**src/rtl/logic_gate_unit.sv**
```systemverilog
// logic_gate_unit
//   Registered NUM_IN-operand, WIDTH-bit bitwise logic gate with a runtime
//   function select, a valid/ready handshake around a single output register,
//   and a built-in sweep sequencer that walks every operand combination
//   through the gate to emit a truth table.
//
// Parameters
//   WIDTH   bit width of each operand and of the result (1..32)
//   NUM_IN  number of operands (2..8)
//
// Ports
//   clk          rising-edge clock
//   rst_n        asynchronous active-low reset
//   op           000 AND, 001 OR, 010 NAND, 011 NOR, 100 XOR, 101 XNOR,
//                110 BUF(operand0), 111 NOT(operand0)
//   in_valid     in_data/op valid
//   in_ready     unit accepts input this cycle
//   in_data      operand k = in_data[k*WIDTH +: WIDTH]
//   out_valid    out_y valid
//   out_ready    downstream accepts out_y
//   out_y        registered result
//   sweep_start  single-cycle pulse, starts the truth-table sweep (IDLE only)
//   sweep_busy   sweep in progress
//   sweep_done   one-cycle pulse after the last sweep vector is accepted
//   xfer_count   (LGU_STATS_EN only) saturating count of output transfers
//
// Build option
//   LGU_STATS_EN  when defined, adds the 16-bit xfer_count output port.

module logic_gate_unit #(
    parameter int unsigned WIDTH  = 8,
    parameter int unsigned NUM_IN = 2
) (
    input  logic                     clk,
    input  logic                     rst_n,
    input  logic [2:0]               op,
    input  logic                     in_valid,
    output logic                     in_ready,
    input  logic [NUM_IN*WIDTH-1:0]  in_data,
    output logic                     out_valid,
    input  logic                     out_ready,
    output logic [WIDTH-1:0]         out_y,
    input  logic                     sweep_start,
    output logic                     sweep_busy,
    output logic                     sweep_done
`ifdef LGU_STATS_EN
    ,
    output logic [15:0]              xfer_count
`endif
);

    typedef enum logic [1:0] {
        S_IDLE,
        S_SWEEP,
        S_DONE
    } state_t;

    // Counter value of the final sweep vector (2^NUM_IN - 1).
    localparam logic [NUM_IN:0] LAST_VEC = {1'b0, {NUM_IN{1'b1}}};

    state_t                    state;
    state_t                    state_nxt;
    logic [2:0]                op_s;
    logic [NUM_IN:0]           cnt;

    logic                      can_load;
    logic                      load;
    logic [2:0]                sel_op;
    logic [NUM_IN*WIDTH-1:0]   sel_data;
    logic [WIDTH-1:0]          acc_and;
    logic [WIDTH-1:0]          acc_or;
    logic [WIDTH-1:0]          acc_xor;
    logic [WIDTH-1:0]          gate_y;

    // Output register can take a new value when empty or draining this cycle.
    assign can_load = !out_valid || out_ready;
    assign in_ready = !sweep_busy && can_load;
    assign load     = sweep_busy ? can_load : (in_valid && in_ready);

    // ------------------------------------------------------------------
    // Sweep FSM
    // ------------------------------------------------------------------
    always_ff @(posedge clk or negedge rst_n) begin
        if (!rst_n) begin
            state <= S_IDLE;
        end else begin
            state <= state_nxt;
        end
    end

    always_comb begin
        state_nxt  = state;
        sweep_busy = 1'b0;
        sweep_done = 1'b0;
        case (state)
            S_IDLE: begin
                if (sweep_start) begin
                    state_nxt = S_SWEEP;
                end
            end
            S_SWEEP: begin
                sweep_busy = 1'b1;
                if (can_load && (cnt == LAST_VEC)) begin
                    state_nxt = S_DONE;
                end
            end
            S_DONE: begin
                sweep_done = 1'b1;
                state_nxt  = S_IDLE;
            end
            default: begin
                state_nxt = S_IDLE;
            end
        endcase
    end

    always_ff @(posedge clk or negedge rst_n) begin
        if (!rst_n) begin
            op_s <= '0;
            cnt  <= '0;
        end else if ((state == S_IDLE) && sweep_start) begin
            op_s <= op;
            cnt  <= '0;
        end else if (sweep_busy && can_load) begin
            cnt <= cnt + 1'b1;
        end
    end

    // ------------------------------------------------------------------
    // Operand source: external bus, or the sweep counter with bit k of
    // the counter replicated across operand k.
    // ------------------------------------------------------------------
    always_comb begin
        sel_op   = op;
        sel_data = in_data;
        if (sweep_busy) begin
            sel_op = op_s;
            for (int unsigned k = 0; k < NUM_IN; k++) begin
                sel_data[k*WIDTH +: WIDTH] = {WIDTH{cnt[k]}};
            end
        end
    end

    // ------------------------------------------------------------------
    // Bitwise gate across all operands
    // ------------------------------------------------------------------
    always_comb begin
        acc_and = '1;
        acc_or  = '0;
        acc_xor = '0;
        for (int unsigned k = 0; k < NUM_IN; k++) begin
            acc_and = acc_and & sel_data[k*WIDTH +: WIDTH];
            acc_or  = acc_or  | sel_data[k*WIDTH +: WIDTH];
            acc_xor = acc_xor ^ sel_data[k*WIDTH +: WIDTH];
        end
        case (sel_op)
            3'b000:  gate_y = acc_and;
            3'b001:  gate_y = acc_or;
            3'b010:  gate_y = ~acc_and;
            3'b011:  gate_y = ~acc_or;
            3'b100:  gate_y = acc_xor;
            3'b101:  gate_y = ~acc_xor;
            3'b110:  gate_y = sel_data[WIDTH-1:0];
            default: gate_y = ~sel_data[WIDTH-1:0];
        endcase
    end

    // ------------------------------------------------------------------
    // Output register
    // ------------------------------------------------------------------
    always_ff @(posedge clk or negedge rst_n) begin
        if (!rst_n) begin
            out_valid <= 1'b0;
            out_y     <= '0;
        end else if (load) begin
            out_valid <= 1'b1;
            out_y     <= gate_y;
        end else if (out_ready) begin
            out_valid <= 1'b0;
        end
    end

`ifdef LGU_STATS_EN
    always_ff @(posedge clk or negedge rst_n) begin
        if (!rst_n) begin
            xfer_count <= '0;
        end else if (out_valid && out_ready && (xfer_count != 16'hFFFF)) begin
            xfer_count <= xfer_count + 16'd1;
        end
    end
`endif

endmodule

```
**config.mk**
```make
export PLATFORM = ihp-sg13g2
export DESIGN_NAME = logic_gate_unit
export DESIGN_NICKNAME = d
export VERILOG_FILES = /design/src/rtl/logic_gate_unit.sv
export SDC_FILE = /design/constraint.sdc
export NUM_CORES = 1
export LEC_CHECK = 0
export BUFFER_PORTS_ARGS = -buffer_cell sg13g2_buf_2
export CORE_ASPECT_RATIO = 0.75
export CORE_MARGIN = 35
export CORE_UTILIZATION = 56
export DETAILED_ROUTE_END_ITERATION = 10
export HOLD_SLACK_MARGIN = 0.12
export PLACE_DENSITY = 0.83
export SLEW_MARGIN = 20
export SYNTH_ARGS = -nofsm -noshare
export SYNTH_HDL_FRONTEND = slang
export SYNTH_SLANG_ARGS = --single-unit
```
**constraint.sdc**
```tcl
create_clock -name clk -period 3 [get_ports clk]
set_input_delay 0.15 -clock clk [delete_from_list [all_inputs] [get_ports clk]]
set_output_delay 0.15 -clock clk [all_outputs]
set_load 0.02 [all_outputs]
```
==> results_dict.tcl <==
set metrics [dict create \
    run_status "complete, no violations" \
    worstMarginPinSlew_ns 0.517 \
    cts_root_buf "sg13g2_buf_4" \
    cp_cell_sequence "nand2b_2 -> buf_1 -> buf_1 -> buf_1 -> mux2_1 -> nand2b_1 -> o21ai_1 -> nor4_1 -> a22oi_1" \
    metal4WireLength_um 233 \
    post_synth_num_cell_types 27 \
    yosys-top-cells-area "sg13g2_dfrbpq_1 26%, sg13g2_mux2_1 15%, sg13g2_nor3_1 4.6%" \
    clkSinkCount 17 \
    grt_start_max_net_pins 9 \
    die_w_um 157 \
    ir_drop_mv 4.46 \
    post-dp-hpwl_um 6110 \
    postSynthCellCount 241 \
    p_sw_uw 688 \
    metal3_length_um 3820 \
    cts_buffers 5 \
    timing.final.ws_setup_ns 1.18 \
    tap_cells 0 \
    first_iter_violations 93 \
    floorplan.core_area_sq_um 5230 \
    dp_slack_ns 1.26 \
    fin_crit_sh_pct 60.8 \
    rsz0062_at_grt "no" \
    final.min_clock_period_ns 1.82 \
    post_synth_instance_area_sq_um 3170 \
    num-nets-final 311 \
    cts.hold.buffers_added 0 \
    synth_comb_area_leader "simple AND/OR/NAND/NOR gates" \
    comb_power_share_pct 62.7 \
    postCtsSetupBuffers 0 \
    crit_path_top_delay_cell "sg13g2_mux2_1" \
    final_slew_violations 0 \
    cp_data_arrival_time_ns 1.87 \
    clkLatencyLatePin_ns 0.19 \
    global_route_wire_length_before_repair_um 11300 \
    initial_core_util_pct 60.7 \
    die_area_sq_um 21200 \
    worst_path_most_repeated_cell "sg13g2_buf_1" \
    internal_power_uw 973 \
    yosys_register_bits 17 \
    h_tree_depth 2 \
    synth_largest_area_cell "sg13g2_dfrbpq_1" \
    std_cell_rows 16 \
    finalWirelength_um 7450 \
    cts_tree "built" \
    hold_viol_final 0 \
    die_height_um 135 \
    p_clk_share_pct 7.3 \
    globalplace.congestion 0.501 \
    switch_share_pct 41.4 \
    fanout_violations 0 \
    totalPowerFinal_uw 1660 \
    leakage_uw 0.126 \
    global_route.overflow_total 0 \
    drt.antenna.violating_nets 0 \
    antenna_cells_inserted 0 \
    via_per_instance_ratio 6.41 \
    syn_area_per_cell_sq_um 13.2 \
    slew-limit-headroom_pct 79.4 \
    worstReg2RegStart "state[1]" \
    synthSimpleGateAreaFrac_pct 30.8 \
    routed_wl_per_cell_um 25.9 \
    synthesis.yosys.warnings 1 \
    clock_path_buffers 2 \
    sequentialPowerShare_pct 30.1 \
    worst_clock_skew_ns 0.00852 \
    clk_transition_reported_paths_ns 0.04 \
    peak_fanout_along_the_critical_path 8 \
    synth-xor-area-share_pct 1.83 \
    drc 0 \
    path_class "reg -> reg" \
    start_kind "flop" \
    cts-resized-gates 0 \
    critical_path_required_ns 3.05 \
    grt_pass1_vias 1910 \
    netlist.area_leader.share_pct 26.3 \
    crit_path_end_kind "flop" \
    setup_violations 0 \
    drt-metal2-wl_um 3380 \
    layout-drive-gt1-share_pct 14.6 \
    critical_path.max_stage_delay_ns 0.25 \
    io_buffers 35 \
    synth-compound-area-share_pct 16.3 \
    final.hold.worst_slack_ns 0.159 \
    mappedNetlistNets 265 \
    hold_class "in -> reg" \
    num_io_pins 36 \
    yosys-mux-area-fraction_pct 14.9 \
    layout-area-overhead-vs-synth_pct 10.7 \
    antenna_found_initial 0 \
    hold_start "in_valid" \
    postLayoutCoreUtil_pct 67.2 \
    firstDrtPassIters 4 \
    reg2reg_slack_ns 1.18 \
    power_density_nw_per_um2 473 \
    global_route.usage.total_pct 4.69 \
    maxClockFrequency_mhz 549 \
    crit_path_start "state[1]" \
    maxCapViolCount 0 \
    via_count 1847 \
    synth_seq_area_share_pct 26.3 \
    tns_ns 0 \
]
==> power groups by stage <==
stage                     Combinational (uW)  Sequential (uW)  Clock, uW
after floorplan                          823              525          0
after global placement                  1020              500          0
after detailed placement                1020              504          0
after CTS                               1030              500        123
after global routing                    1130              509        133
final                                   1040              500        120
==> Yosys cell counts, drive strengths merged <==
library cell,n
mux2,26
nor2,19
buf,17
dfrbpq,17
inv,17
nor3,16
a21oi,15
nand2,15
nand3,15
nor2b,14
a22oi,13
and2,11
o21ai,11
a221oi,7
or2,6
nand2b,5
nor4,5
a21o,3
nand3b,3
or3,2
xnor2,2
xor2,2
==> sequential cells by signal (all words and copies together), names as in the netlist <==
signal,cells
cnt,3
op_s,3
out_valid,1
out_y,8
state,2
==> path summary, 6_finish.rpt <==
check / cells after the start / endpoint
max in group asynchronous: 3 / cnt[2]
worst max register to register: 9 / out_y[5]
min in group asynchronous: 1 / out_y[4]
worst min-delay path: 3 / out_valid
worst min register to register: 2 / out_y[3]
worst max-delay path: 9 / out_y[5]
==> per-stage QoR <==
| step | instance area (sq um) | cells |
|---|---|---|
| floorplan | 3170 | 241 |
| global placement | 3420 | 280 |
| detailed placement | 3420 | 280 |
| CTS | 3510 | 288 |
| global route | 3510 | 288 |
| finish | 3510 | 288 |
==> cell usage in the layout, fill, tap and decap left out <==
master / count
sg13g2_buf_2: 35
sg13g2_mux2_1: 26
sg13g2_buf_1: 21
sg13g2_nor2_1: 19
sg13g2_inv_1: 19
sg13g2_dfrbpq_1: 17
sg13g2_nor3_1: 16
sg13g2_nand2_1: 15
sg13g2_nand3_1: 15
sg13g2_a21oi_1: 15
sg13g2_nor2b_1: 14
sg13g2_a22oi_1: 13
sg13g2_and2_1: 11
sg13g2_o21ai_1: 11
sg13g2_a221oi_1: 7
sg13g2_or2_1: 6
sg13g2_nor4_1: 5
sg13g2_buf_4: 5
sg13g2_nand2b_1: 4
sg13g2_nand3b_1: 3
sg13g2_a21o_1: 3
sg13g2_xnor2_1: 2
sg13g2_xor2_1: 2
sg13g2_or3_1: 2
sg13g2_nand2b_2: 1
sg13g2_inv_2: 1
==> critical path, delay by kind of cell (launching register included) <==
kind                   cells  cell delay (ns)
buffers and inverters      3             0.66
AND/OR/NAND/NOR            3             0.41
multiplexers               1             0.25
flip-flops                 1             0.19
AO/OA/AOI/OAI              2             0.17
==> cell type report <==
type | count | area (sq um)
clock buffers | 5 | 72.6
clock inverters | 3 | 16.3
fillers | 273 | 1710
inverters | 17 | 94.3
multi-input cells | 190 | 2020
flip-flops and latches | 17 | 833
repair buffers | 56 | 470
==> metal layers <==
metal	part of all wire, %	global-route usage, %
Metal5	0.16	0
Metal4	3.1	0
Metal3	51	8.73
Metal2	45	10.2
==> cell families after synthesis <==
| logic type | count (synthesis) |
|---|---|
| xor+xnor | 4 |
| flops | 17 |
| buf+inv | 34 |
| mux | 26 |
| compound gates | 49 |
| simple gates | 111 |
No activity file was read; power rests on OpenSTA's default activity.
